--- config.mk ---
export PLATFORM = ihp-sg13g2
export DESIGN_NAME = led_scan_driver
export DESIGN_NICKNAME = d
export VERILOG_FILES = /design/src/rtl/led_scan_driver.sv
export SDC_FILE = /design/constraint.sdc
export NUM_CORES = 1
export LEC_CHECK = 0
export ABC_AREA = 1
export BUFFER_PORTS_ARGS = -buffer_cell sg13g2_buf_2
export CAP_MARGIN = 20
export CORE_ASPECT_RATIO = 0.75
export CORE_MARGIN = 20
export CORE_UTILIZATION = 60
export DETAILED_ROUTE_END_ITERATION = 16
export PLACE_DENSITY = 0.84
export SYNTH_ARGS = -nofsm -noshare
export SYNTH_HDL_FRONTEND = slang
export SYNTH_SLANG_ARGS = --single-unit
--- constraint.sdc ---
create_clock -name clk -period 4.5 [get_ports clk]
set_clock_uncertainty 0.15 [all_clocks]
set_input_delay 0.9 -clock clk [delete_from_list [all_inputs] [get_ports clk]]
set_output_delay 0.9 -clock clk [all_outputs]
set_load 0.05 [all_outputs]
--- src/rtl/led_scan_driver.sv ---
// Round-robin 8-segment scanner: double-buffered digit codes, PWM brightness, dead time.
// Outputs registered one cycle after scan state; free-running, no backpressure.
module led_scan_driver #(
  parameter int NUM_DIGITS     = 8,
  parameter int SCAN_DIV       = 50000,
  parameter int BRIGHT_W       = 4,
  parameter bit SEG_ACTIVE_LOW = 1'b1,
  parameter bit SEL_ACTIVE_LOW = 1'b1
) (
  input  logic                    clk,
  input  logic                    rst_n,
  input  logic [5*NUM_DIGITS-1:0] i_digits,
  input  logic [NUM_DIGITS-1:0]   i_blank,
  input  logic                    i_load,
  input  logic [BRIGHT_W-1:0]     i_bright,
  output logic [7:0]              o_seg,
  output logic [NUM_DIGITS-1:0]   o_sel,
  output logic                    o_frame_done
);

  localparam int CW = $clog2(SCAN_DIV);
  localparam int IW = $clog2(NUM_DIGITS);
  localparam int PW = CW + BRIGHT_W + 2;

  localparam logic [7:0]            SEG_OFF = {8{SEG_ACTIVE_LOW}};
  localparam logic [NUM_DIGITS-1:0] SEL_OFF = {NUM_DIGITS{SEL_ACTIVE_LOW}};

  localparam logic [CW-1:0] CNT_LAST = CW'(SCAN_DIV - 1);
  localparam logic [IW-1:0] IDX_LAST = IW'(NUM_DIGITS - 1);

  logic [CW-1:0]           cnt;
  logic [IW-1:0]           idx;
  logic [5*NUM_DIGITS-1:0] stage_digits;
  logic [5*NUM_DIGITS-1:0] disp_digits;
  logic [NUM_DIGITS-1:0]   stage_blank;
  logic [NUM_DIGITS-1:0]   disp_blank;
  logic                    pending;

  logic                    slot_end;
  logic                    frame_end;
  logic [4:0]              cur_code;
  logic                    cur_blank;
  logic [PW-1:0]           pwm_lhs;
  logic [PW-1:0]           pwm_rhs;
  logic                    lit;
  logic [7:0]              seg_hi;
  logic [NUM_DIGITS-1:0]   sel_hot;

  function automatic logic [6:0] hex_to_seg(input logic [3:0] v);
    logic [6:0] s;
    case (v)
      4'h0:    s = 7'h3F;
      4'h1:    s = 7'h06;
      4'h2:    s = 7'h5B;
      4'h3:    s = 7'h4F;
      4'h4:    s = 7'h66;
      4'h5:    s = 7'h6D;
      4'h6:    s = 7'h7D;
      4'h7:    s = 7'h07;
      4'h8:    s = 7'h7F;
      4'h9:    s = 7'h6F;
      4'hA:    s = 7'h77;
      4'hB:    s = 7'h7C;
      4'hC:    s = 7'h39;
      4'hD:    s = 7'h5E;
      4'hE:    s = 7'h79;
      default: s = 7'h71;
    endcase
    return s;
  endfunction

  assign slot_end  = (cnt == CNT_LAST);
  assign frame_end = slot_end && (idx == IDX_LAST);

  // The on-time comparison is done at full width so (i_bright+1)*SCAN_DIV cannot wrap.
  always_comb begin
    cur_code  = disp_digits[5*idx +: 5];
    cur_blank = disp_blank[idx];
    pwm_lhs   = PW'({cnt, {BRIGHT_W{1'b0}}});
    pwm_rhs   = (PW'(i_bright) + PW'(1)) * PW'(SCAN_DIV);
    lit       = (cnt != '0) && (pwm_lhs < pwm_rhs) && !cur_blank;
    seg_hi    = {cur_code[4], hex_to_seg(cur_code[3:0])};
    sel_hot   = NUM_DIGITS'(1) << idx;
  end

  always_ff @(posedge clk or negedge rst_n) begin
    if (!rst_n) begin
      cnt          <= '0;
      idx          <= '0;
      o_frame_done <= 1'b0;
    end else begin
      o_frame_done <= frame_end;
      if (slot_end) begin
        cnt <= '0;
        idx <= (idx == IDX_LAST) ? '0 : idx + IW'(1);
      end else begin
        cnt <= cnt + CW'(1);
      end
    end
  end

  // Display copy only changes at the frame boundary so a frame never mixes old and new data.
  always_ff @(posedge clk or negedge rst_n) begin
    if (!rst_n) begin
      stage_digits <= '0;
      stage_blank  <= '0;
      disp_digits  <= '0;
      disp_blank   <= '0;
      pending      <= 1'b0;
    end else begin
      if (i_load) begin
        stage_digits <= i_digits;
        stage_blank  <= i_blank;
      end
      if (frame_end && pending) begin
        disp_digits <= stage_digits;
        disp_blank  <= stage_blank;
      end
      if (i_load)
        pending <= 1'b1;
      else if (frame_end)
        pending <= 1'b0;
    end
  end

  always_ff @(posedge clk or negedge rst_n) begin
    if (!rst_n) begin
      o_seg <= SEG_OFF;
      o_sel <= SEL_OFF;
    end else if (lit) begin
      o_seg <= seg_hi ^ SEG_OFF;
      o_sel <= sel_hot ^ SEL_OFF;
    end else begin
      o_seg <= SEG_OFF;
      o_sel <= SEL_OFF;
    end
  end

endmodule

# Yosys cells after proc, flatten, opt, wreduce, memory -nomap -nowiden
# Memory sizes are Yosys's and may differ from the RTL's.
# Cells that the tools add are included.
dict set report word_totals {
  regBits 133
  romBits 112
  input_bits 55
  wordCells 39
  n_memories 1
}
dict set report classes {
  addsub 3
  multipliers 2
  n_lt_le_gt_ge 2
  n_eq_ne 2
  shifts 2
  n_mux 8
  bitwise 2
  n_reduce_logical 7
}
# memory words word_bits read_ports rd_ports_with_merged_regs write_ports line_no
set mem_list {}
lappend mem_list {{(name not given)} 16 7 1 0 0 51} ;# case (v)
# cell count
set op_table {}
lappend op_table {{40-bit by 7-bit variable part select with 5-bit output} 1}
lappend op_table {{20-bit by 21-bit < comparator with 1-bit output} 1}
lappend op_table {{5-bit by 12-bit multiplier with 17-bit output, second input constant} 1}
lappend op_table {{16-bit by 1-bit adder with 16-bit output, second input constant} 1}
lappend op_table {{16-bit equality test, second input constant} 1}
lappend op_table {{16-bit two-way mux} 1}
lappend op_table {{8-bit two-way mux} 2}
lappend op_table {{8-bit inverter} 2}
lappend op_table {{16-bit nonzero test} 1}
lappend op_table {{1-bit by 3-bit left shift with 8-bit output, first input constant} 1}
lappend op_table {{3-bit by 3-bit multiplier with 6-bit output, first input constant} 1}
lappend op_table {{4-bit by 1-bit adder with 5-bit output, second input constant} 1}
lappend op_table {{1-bit logical AND} 4}
lappend op_table {{3-bit by 4-bit < comparator with 1-bit output, second input constant} 1}
lappend op_table {{3-bit by 1-bit adder with 3-bit output, second input constant} 1}
lappend op_table {{1-bit binary-select mux with 3-bit select} 1}
lappend op_table {{3-bit equality test, second input constant} 1}
lappend op_table {{1-bit two-way mux} 3}
lappend op_table {{3-bit two-way mux} 1}
lappend op_table {{2-bit nonzero test} 1}
lappend op_table {{1-bit logical NOT} 1}

# Depth between registers and ports, before layout
# Gate-level depths: netlist of the first run.
dict set report logic_depth {
  depth_word 6
  mapped_depth 21
}

# Worst setup path before layout of the first run
# Ideal clock, no wire load.
dict set report synth_timing {
  path_kind {input-to-reg}
  start {input port i_bright[1]}
  end {register o_seg[4]}
  setup_time_ns 0.121
  arrival_time_ns 2.124
  required_time_ns 4.229
  path_slack_ns 2.105
  cell_stages 19
  n_path_buf 2
  path_cell_list {buf_8 xor2_1 nand2_2 nor2_2 inv_2 nand3_1 nand2_1 nand2_1 nor2b_1 nor2b_1 nand2_1 nand2_1 nand2_2 nand2_2 nand2_2 nand2_2 nand2_2 buf_8 a21oi_2}
}
dict set report synth_via {
  elab_chain_cells 6
}
# item line_no
set synth_rtl {}
lappend synth_rtl {{start, declared} 15} ;# input logic [BRIGHT_W-1:0] i_bright,
lappend synth_rtl {{4-bit by 1-bit adder with 5-bit output} 80} ;# pwm_rhs = (PW'(i_bright) + PW'(1)) * PW'(SCAN_DIV);
lappend synth_rtl {{5-bit by 12-bit multiplier with 17-bit output} 80}
lappend synth_rtl {{20-bit by 21-bit < comparator with 1-bit output} 81} ;# lit = (cnt != '0) && (pwm_lhs < pwm_rhs) && !cur_blank;
lappend synth_rtl {{1-bit logical AND (2 in series)} 81}
lappend synth_rtl {{8-bit two-way mux} 130} ;# end else if (lit) begin
lappend synth_rtl {{end signal, assigned} 131} ;# o_seg <= seg_hi ^ SEG_OFF;
lappend synth_rtl {{end, declared} 16} ;# output logic [7:0] o_seg,
# Every way passes these cells.
# A chain may end at the register's enable or synchronous reset.

# Worst setup path after layout of the first run
dict set report layout_timing {
  start {input port i_bright[0]}
  end {register o_seg[5]}
}
# The elaborated chain is that of the path after synthesis.

==> impl_metrics.csv, run 1 <==
group,metric,value,unit
run_status,status,"finished with violations",
run_status,violations,"fanout limit",
sta,fmax,386,MHz
logic_synthesis,yosysWarnings,1,
place,dpl_cell_area,12200,µm²
cts,cts_root_buffer,"buf_8",
sta,hold_violations,0,
route,wl_per_cell,25.1,µm
logic_synthesis,synth-seq-cells,133,
place,hpwlAfterDp,15700,µm
global_routing,grt-ovfl-total,0,
critical_path,slowest_delay,0.21,ns
route,wl_metal2,11500,µm
route,wl,22100,µm
logic_synthesis,synth_ff_type,"dfrbpq_1",
global_routing,grt_max_degree,17,
place,place_congestion,0.522,
route,drc_errors,0,
floorplan,floorplan.initialDensity,61.5,%
critical_path,cp.arrival,2.66,ns
cells_and_area,area_delta_synth_final,19.6,%
cts,htreeDepth,5,
route,drt_iter0_drc,336,
floorplan,core,18700,µm²
power_and_ir_drop,cellPowerDensity,235,nW/µm²
logic_synthesis,yosysSeqAreaShare,56.5,%
global_routing,grt_pass1_wl,36000,µm
critical_path,crit_required,4.57,ns
floorplan,ioPinCount,72,
route,wl_metal3,9480,µm
cts,cts_hold_buf,0,
cts,cts_sinks,133,
logic_synthesis,synth_fp_nets,786,
critical_path,cp-start-kind,"primary input",
sta,slew_viol_final,0,
cts,cts_resized,0,
floorplan,row_count,31,
logic_synthesis,avgSynthCellArea,15.8,µm²
cells_and_area,n_antenna_cell,0,
power_and_ir_drop,irDropWorstVdd,3.47,mV
cts,numCtsBuffers,49,
cells_and_area,fin_cells,883,
logic_synthesis,synth_area,11500,µm²
global_routing,grt_pass1_vias,5595,
global_routing,grt_antenna_before_repair,0,
place,placedCellCount,829,
route,dr.pass1.iters,4,
cts,post-cts-setup-buffers,0,
floorplan,tap_cells,0,
min_path,worstHoldPathType,"flop to flop",
critical_path,crit_type,"primary input to flop",
critical_path,path_cells,"buf_2 > buf_1 > inv_1 > nand2_1 > nor3_1 > inv_1 > o21ai_1 > nand2_1 > o21ai_1 > nor2_1 > nand2_1 > nor3_1 > nor3_1 > nand2_2 > buf_1 > a21oi_1",
cells_and_area,nets,935,
route,via_count,5522,
route,dr_wl_metal4,1070,µm
sta,drv_fanout,1,
cts,cts_tree,"built",
sta,period_share,57.5,%
sta,totalNegativeSetupSlack,0,ns
floorplan,die_x,200,µm
logic_synthesis,synth_area_leaders,"dfrbpq_1, nand2_1, o21ai_1, inv_1, nor2_1",
place,io_buffer_count,71,
route,drtAntennaViolNets,0,
logic_synthesis,yosys-top-cells-count,"nand2_1, dfrbpq_1, o21ai_1",
place,pre_cts_ws,1.59,ns
cells_and_area,drive_above_1_share,17.8,%
logic_synthesis,synth_top_cell_by_area,"dfrbpq_1",
logic_synthesis,netlist_instances,731,
critical_path,crit_slowest_cell,"buf_1",
floorplan,die_h,160,µm
power_and_ir_drop,total_leakage_power,0.420,µW
critical_path,crit_fanout,8,
sta,tightest_slew,0.444,ns
sta,fin_crit,2.59,ns
logic_synthesis,ys_types,30,
sta,rsz0062_at_grt,"no",
sta,relSlewSlack,82.3,%
sta,fin_worst_hold_slack,0.126,ns
logic_synthesis,synth_most_common_cell,"nand2_1",
critical_path,end_kind,"flop",
floorplan,die_area,32000,µm²
cells_and_area,final_area,13800,µm²
route,avgViaCountPerCell,6.25,
cts,clockBufferDepth,3,
job,max_cap_violations,0,
cts,path_clk_slew,0.02,ns
global_routing,track_usage,9.53,%
cts,insertion_delay,0.37,ns
logic_synthesis,synth_top_area_share,56.5,%
sta,worst_slack,1.91,ns
sta,final-setup-viol-count,0,
[final timing paths]
kind | startpoint | end | slack [ns] | depth (start not counted)
max reg2reg | idx[0]$_DFFE_PN0P_ | o_seg[3]$_DFF_PN1_ | 2.13 | 12
min in group asynchronous | rst_n | stage_digits[28]$_DFFE_PN0P_ | 0.63 | 1
max | i_bright[0] | o_seg[5]$_DFF_PN1_ | 1.91 | 16
min | cnt[0]$_DFF_PN0_ | cnt[0]$_DFF_PN0_ | 0.13 | 1
max in group asynchronous | rst_n | o_sel[5]$_DFF_PN1_ | 2.57 | 5
min reg2reg | cnt[0]$_DFF_PN0_ | cnt[0]$_DFF_PN0_ | 0.13 | 1
[critical path, delay by kind of cell]
family / cells / cell delay (ns)
AND/OR/NAND/NOR: 8 / 0.87
AO/OA/AOI/OAI: 3 / 0.23
buffers and inverters: 5 / 0.66
[logic make-up after synthesis]
group                  count (synthesis)  synth area share (%)
AND/OR/NAND/NOR                      271                  19.3
buffers and inverters                145                  8.47
flip-flops                           133                  56.5
XOR/XNOR                              11                  1.39
AO/OA/AOI/OAI                        171                  14.4
[power breakdown]
group          switching, µW  total, µW  internal [µW]
logic                   82.3        126           43.6
clock network            434       1490           1050
registers               6.15       1630           1620
[through the flow]
stage,total power [µW],utilization (%)
2_1_floorplan,1710,-
4_1_cts,3250,73.6
5_1_grt,3330,73.6
3_3_place_gp,1760,65.4
3_5_place_dp,1760,65.4
6_report,3240,73.6
[cell usage in the layout, fill, tap and decap left out, types with 21 or more instances in the layout]
cell type,netlist,final
a21oi_1,26,26
buf_8,4,33
inv_1,107,112
o21ai_1,111,111
nor2_1,33,33
buf_1,21,61
nand2_1,155,155
a22oi_1,21,21
dfrbpq_1,133,133
buf_2,8,71
[final cells by class]
class | count | area [µm²]
multi-input combinational | 453 | 4030
clock buffer | 49 | 1500
clock inverter | 5 | 27.2
inverter | 111 | 611
sequential | 133 | 6520
timing repair buffer | 132 | 1090
fill | 779 | 4950
[flip-flops by register name, indices dropped and copies added (netlist names)]
register	count
disp_blank	8
disp_digits	40
o_frame_done	1
o_seg	8
o_sel	8
cnt	16
idx	3
stage_blank	8
pending	1
stage_digits	40
[routing by layer]
layer   GRT usage (%)  up-vias  share of wire, %
Metal1              -     2769                 -
Metal2           24.5     2523                52
Metal3           14.5      226                43
Metal4          0.137        4               4.8
Metal5              0        -              0.24
No activity file was read; power rests on OpenSTA's default activity.
==> run 2: changes to the inputs <==
--- a/config.mk
+++ b/config.mk
@@ -10,9 +10,9 @@
 export CAP_MARGIN = 20
 export CORE_ASPECT_RATIO = 0.75
 export CORE_MARGIN = 20
-export CORE_UTILIZATION = 60
+export CORE_UTILIZATION = 53
 export DETAILED_ROUTE_END_ITERATION = 16
-export PLACE_DENSITY = 0.84
+export PLACE_DENSITY = 0.78
 export SYNTH_ARGS = -nofsm -noshare
 export SYNTH_HDL_FRONTEND = slang
 export SYNTH_SLANG_ARGS = --single-unit
==> constraint.sdc (replaced) <==
create_clock -name clk -period 2.2 [get_ports clk]
set_clock_uncertainty 0.15 [all_clocks]
set_input_delay 0.44 -clock clk [delete_from_list [all_inputs] [get_ports clk]]
set_output_delay 0.44 -clock clk [all_outputs]
set_load 0.05 [all_outputs]
==> run 2 against run 1 <==
The flow still finishes with violations (fanout limit). Critical path depth down 4. Global-route usage down 0.73 points. Routed wire length up 2.6%. Count of clock-buffer cells in the layout unchanged. Core utilization down 7.9 points. Critical endpoint is now o_seg[3]$_DFF_PN1_. Critical path type is now flop to flop. Register-to-register slack worse by 2.1 ns. Sequential power up 100%. Largest cell class unchanged.
==> impl_metrics.csv, run 2 (synthesis results as in run 1) <==
group,metric,value,unit
route,avgViaCountPerCell,6.17,
place,io_buffer_count,71,
floorplan,core,21200,µm²
power_and_ir_drop,total_leakage_power,0.562,µW
global_routing,grt_pass1_vias,5581,
power_and_ir_drop,finalPower,6650,µW
floorplan,die_x,210,µm
sta,slew_viol_final,0,
critical_path,path_cells,"inv_1 > nor2_1 > a22oi_1 > nand3_1 > inv_1 > a21oi_1 > inv_1 > nor2_1 > inv_1 > a221oi_1 > a21oi_1 > nor2b_2",
sta,period_share,96.9,%
critical_path,crit_required,2.30,ns
route,via_count,5542,
floorplan,ioPinCount,72,
critical_path,cpMostUsedCell,"inv_1",
route,drtAntennaViolNets,0,
cts,clockBufferDepth,3,
critical_path,end_kind,"flop",
route,wl,22700,µm
run_status,violations,"fanout limit",
cells_and_area,mostFrequentLayoutCells,"nand2_1, dfrbpq_1, inv_1",
critical_path,crit_type,"flop to flop",
cells_and_area,area_delta_synth_final,20.7,%
cells_and_area,n_antenna_cell,0,
job,max_cap_violations,0,
cts,numCtsBuffers,49,
sta,rsz0062_at_grt,"no",
critical_path,critPathTopFamily,"simple AND/OR/NAND/NOR gates",
cts,cts_tree,"built",
cells_and_area,nets,950,
cts,path_clk_slew,0.03,ns
power_and_ir_drop,irDropWorstVdd,8.95,mV
critical_path,worst-path-buf-inv,4,
cts,htreeDepth,5,
cts,cts_root_buffer,"buf_8",
cells_and_area,nFillCells,974,
floorplan,tap_cells,0,
critical_path,slowest_delay,0.35,ns
sta,relSlewSlack,80.9,%
critical_path,crit_fanout,8,
route,wl_per_cell,25.3,µm
power_and_ir_drop,cellPowerDensity,478,nW/µm²
critical_path,cp.arrival,2.23,ns
cells_and_area,largest_registers,"disp_digits: 40 flops, stage_digits: 40 flops, cnt: 16 flops",
place,place_congestion,0.516,
global_routing,track_usage,8.81,%
route,dr.pass1.iters,4,
sta,fin_crit,2.13,ns
cells_and_area,final_common_cell,"nand2_1",
route,drc_errors,0,
place,hpwlAfterDp,16700,µm
floorplan,floorplan.initialDensity,54.4,%
critical_path,cp-start-kind,"flop",
run_status,status,"finished with violations",
sta,hold_violations,0,
global_routing,grt-ovfl-total,0,
min_path,worstHoldPathType,"primary input to flop",
sta,fmax,469,MHz
sta,final-setup-viol-count,0,
global_routing,grt_pass1_wl,36800,µm
route,drt_iter0_drc,338,
floorplan,die_h,168,µm
cts,insertion_delay,0.37,ns
cells_and_area,drive_above_1_share,17.9,%
floorplan,die_area,35300,µm²
cts,cts_sinks,133,
floorplan,row_count,33,
global_routing,grt_max_degree,17,
global_routing,grt_antenna_before_repair,0,
sta,drv_fanout,1,
cells_and_area,post-route-util,65.6,%
sta,tightest_slew,0.479,ns
critical_path,crit_slowest_cell,"nor2_1",
sta,fin_worst_hold_slack,0.0885,ns
run 2: changes by cell type in the layout (fill, tap and decap cells not counted):
cell	previous run	this run
buf_1	61	72
buf_8	33	34
buf_2	71	73
buf_4	0	1
run 2: metrics by stage:
step / TNS [ns] / setup slack [ns] / cell area [µm²] / instances
after floorplan: 0 / 0.265 / 11500 / 731
after global placement: 0 / 0.0805 / 12400 / 842
after detailed placement: -0.0991 / -0.0193 / 12400 / 842
after CTS: 0 / 0.154 / 13900 / 896
after global routing: 0 / 0.00765 / 13900 / 898
final: 0 / 0.0691 / 13900 / 898
run 2: final cells by class:
| type | count | area (µm²) | area share [%] |
|---|---|---|---|
| Sequential cell | 133 | 6520 | 46.8 |
| Inverter | 111 | 611 | 4.39 |
| Clock buffer | 49 | 1500 | 10.8 |
| Multi-Input combinational cell | 453 | 4030 | 29.0 |
| Clock inverter | 5 | 27.2 | 0.196 |
| Timing Repair Buffer | 147 | 1220 | 8.79 |
run 2: timing repair:
item / in CTS / in global routing
setup buffers: 0 / 2
hold buffers: 0 / 0
setup endpoints to repair: 0 / 12
resized for setup: 0 / 0
hold endpoints to repair: 0 / 0
run 2: power by group:
group,switching [µW],total (µW),internal [µW]
clock,893,3050,2160
combinational,175,267,91.2
sequential,12.2,3330,3320
total,1080,6650,5570
run 2: layer usage:
| metal | track usage [%] | vias up | share of wire, % | routed length, µm |
|---|---|---|---|---|
| Metal5 | 0 | - | 0.026 | 6 |
| Metal1 | - | 2796 | - | - |
| Metal4 | 0 | 4 | 3.4 | 779 |
| Metal3 | 13.8 | 178 | 44 | 9980 |
| Metal2 | 22.4 | 2564 | 53 | 12000 |
run 2: worst reg2reg max path, delay by kind of cell, from the launching register on:
| kind | cells | stage delay [ns] |
|---|---|---|
| AOI/OAI and AO/OA | 4 | 0.61 |
| and+or+nand+nor | 4 | 0.69 |
| DFF | 1 | 0.21 |
| buffers and inverters | 4 | 0.36 |
run 2: worst paths after layout:
| check | start | endpoint | slack, ns | cells past startpoint |
|---|---|---|---|---|
| worst max-delay path | idx[1]$_DFFE_PN0P_ | o_seg[3]$_DFF_PN1_ | 0.07 | 12 |
| worst min-delay path | i_digits[25] | stage_digits[25]$_DFFE_PN0P_ | 0.09 | 3 |
| worst max register to register | idx[1]$_DFFE_PN0P_ | o_seg[3]$_DFF_PN1_ | 0.07 | 12 |
| worst min register to register | cnt[0]$_DFF_PN0_ | cnt[0]$_DFF_PN0_ | 0.12 | 1 |
| max in group asynchronous | rst_n | stage_digits[28]$_DFFE_PN0P_ | 1.20 | 3 |
| min in group asynchronous | rst_n | disp_blank[3]$_DFFE_PN0P_ | 0.31 | 2 |
==> run 3: changes to the inputs <==
--- a/config.mk
+++ b/config.mk
@@ -10,9 +10,9 @@
 export CAP_MARGIN = 20
 export CORE_ASPECT_RATIO = 0.75
 export CORE_MARGIN = 20
-export CORE_UTILIZATION = 53
+export CORE_UTILIZATION = 58
 export DETAILED_ROUTE_END_ITERATION = 16
-export PLACE_DENSITY = 0.78
+export PLACE_DENSITY = 0.82
 export SYNTH_ARGS = -nofsm -noshare
 export SYNTH_HDL_FRONTEND = slang
 export SYNTH_SLANG_ARGS = --single-unit
==> constraint.sdc (replaced) <==
create_clock -name clk -period 2.1 [get_ports clk]
set_clock_uncertainty 0.15 [all_clocks]
set_input_delay 0.42 -clock clk [delete_from_list [all_inputs] [get_ports clk]]
set_output_delay 0.42 -clock clk [all_outputs]
set_load 0.05 [all_outputs]
==> run 3 against run 2 <==
The flow still finishes with violations (fanout limit). Critical path depth down 2. Sequential power up 5%. Largest power group unchanged. Sequential cell count unchanged. Combinational power grew 3%. Largest cell class unchanged. Register-to-register slack gained 0.02 ns. Sequential share of layout area is 0.21 points lower. Core utilization rose by 7.9 points. Final area rose by 0.46%. Worst setup slack improved by 0.022 ns.
==> impl_metrics.csv, run 3 (synthesis results as in run 1) <==
group,metric,value,unit
run_status,status,"finished with violations",
run_status,violations,"fanout limit",
power_and_ir_drop,cellPowerDensity,499,nW/µm²
global_routing,track_usage,9.49,%
cells_and_area,final_common_cell,"nand2_1",
floorplan,die_x,203,µm
route,dr.pass1.iters,5,
place,dpl_cell_area,12400,µm²
critical_path,r2r-end,"o_seg[3]$_DFF_PN1_",
route,avgViaCountPerCell,6.16,
sta,fin_crit,2.01,ns
cells_and_area,nets,959,
route,wl_metal3,9900,µm
floorplan,floorplan.initialDensity,60.6,%
floorplan,core,19000,µm²
place,place_congestion,0.540,
cells_and_area,largest_registers,"disp_digits: 40 flops, stage_digits: 40 flops, cnt: 16 flops",
cts,numCtsBuffers,49,
sta,period_share,95.6,%
critical_path,end_kind,"flop",
sta,fmax,498,MHz
floorplan,tap_cells,0,
cells_and_area,drive_above_1_share,18.1,%
power_and_ir_drop,total_leakage_power,0.425,µW
route,drtAntennaViolNets,0,
cells_and_area,mostFrequentLayoutCells,"nand2_1, dfrbpq_1, inv_1, o21ai_1, buf_1",
floorplan,die_h,162,µm
global_routing,grt-ovfl-total,0,
critical_path,crit_fanout,7,
cts,cts_hold_buf,0,
critical_path,startpoint,"idx[1]$_DFFE_PN0P_",
sta,final-setup-viol-count,0,
sta,fin_worst_hold_slack,0.0651,ns
route,drt_iter0_drc,421,
route,wl,22700,µm
power_and_ir_drop,irDropWorstVdd,23.3,mV
global_routing,grt_antenna_before_repair,0,
sta,slew_viol_final,0,
cells_and_area,fin_cells,907,
critical_path,crit_type,"flop to flop",
sta,relSlewSlack,83.6,%
critical_path,r2r_cells,10,
cts,cts_sinks,133,
route,wl_per_cell,25.0,µm
global_routing,grt_pass1_wl,36700,µm
critical_path,crit_path_end,"o_seg[3]$_DFF_PN1_",
floorplan,die_area,32900,µm²
place,hpwlAfterDp,16400,µm
cells_and_area,post-route-util,73.5,%
cts,cts_tree,"built",
route,via_count,5586,
sta,hold_violations,0,
critical_path,cp.arrival,2.11,ns
global_routing,grt_max_degree,17,
cts,htreeDepth,5,
place,io_buffer_count,71,
cts,clockBufferDepth,3,
sta,tightest_slew,0.410,ns
sta,drv_fanout,1,
place,placedCellCount,849,
cts,cts_root_buffer,"buf_8",
cts,insertion_delay,0.37,ns
floorplan,row_count,31,
cells_and_area,final_area,14000,µm²
cells_and_area,nFillCells,802,
job,max_cap_violations,0,
route,drc_errors,0,
global_routing,grt_pass1_vias,5622,
cells_and_area,area_delta_synth_final,21.3,%
route,dr_wl_metal4,1250,µm
route,wl_metal2,11500,µm
floorplan,ioPinCount,72,
cells_and_area,n_antenna_cell,0,
critical_path,crit_required,2.20,ns
min_path,worstHoldPathType,"primary input to flop",
cts,path_clk_slew,0.02,ns
critical_path,r2r_start,"idx[1]$_DFFE_PN0P_",
sta,totalNegativeSetupSlack,0,ns
critical_path,r2r_slack,0.09,ns
critical_path,cp-start-kind,"flop",
[run 3: cell count changes in the layout (fill, tap and decap cells not counted)]
cell    previous run  this run
buf_4              1         2
buf_1             72        80
buf_2             73        74
buf_8             34        33
inv_2              4         5
nor2_1            33        32
inv_1            112       111
nor2_2            11        12
[run 3: report_power, final]
group / switching [µW] / total (µW) / internal [µW]
clock network: 945 / 3210 / 2260
registers: 13.7 / 3490 / 3480
logic: 178 / 274 / 96.1
total: 1140 / 6970 / 5840
[run 3: layer usage]
layer / up-vias / share of wire [%] / track usage, %
Metal1: 2832 / - / -
Metal3: 257 / 44 / 14.8
Metal2: 2490 / 51 / 24.0
Metal5: - / 0.11 / 0
Metal4: 7 / 5.5 / 0.273
[run 3: through the flow]
stage          worst slack [ns]  power (µW)
6_report                 0.0914        6970
3_3_place_gp            -0.0406        3770
3_5_place_dp             -0.150        3790
5_1_grt                 -0.0285        7150
4_1_cts                  0.0828        6980
2_1_floorplan             0.185        3670
[run 3: final cells by class]
type                       count  area [µm²]  share of cell area [%]
clock inverter                 5        27.2                   0.195
clock buffer                  49        1500                    10.8
sequential                   133        6520                    46.6
inverter                     111         613                    4.39
timing repair buffer         156        1280                    9.16
multi-input combinational    453        4040                    28.9
[run 3: what timing repair did]
action                     in CTS  in global routing
gates resized for setup         0                  3
setup endpoints to repair       0                  9
setup buffers                   0                  4
[run 3: worst max-delay path: stages (launching register included)]
cell,delay [ns]
dfrbpq_1,0.21
nor2_1,0.29
buf_1,0.23
a22oi_1,0.10
nand3_1,0.07
nand2_1,0.17
inv_1,0.18
o21ai_1,0.16
a221oi_1,0.17
a21oi_1,0.07
nor2b_2,0.09
[run 3: worst min path at each step]
stage,start,to,slack [ns],cells past startpoint
2_1_floorplan,cnt[0]$_DFF_PN0_,cnt[0]$_DFF_PN0_,0.1,1
3_3_place_gp,cnt[0]$_DFF_PN0_,cnt[0]$_DFF_PN0_,0.11,1
3_5_place_dp,cnt[0]$_DFF_PN0_,cnt[0]$_DFF_PN0_,0.12,1
4_1_cts,i_digits[12],stage_digits[12]$_DFFE_PN0P_,0.05,3
5_1_grt,i_digits[0],stage_digits[0]$_DFFE_PN0P_,0.05,3
6_report,i_digits[1],stage_digits[1]$_DFFE_PN0P_,0.07,3
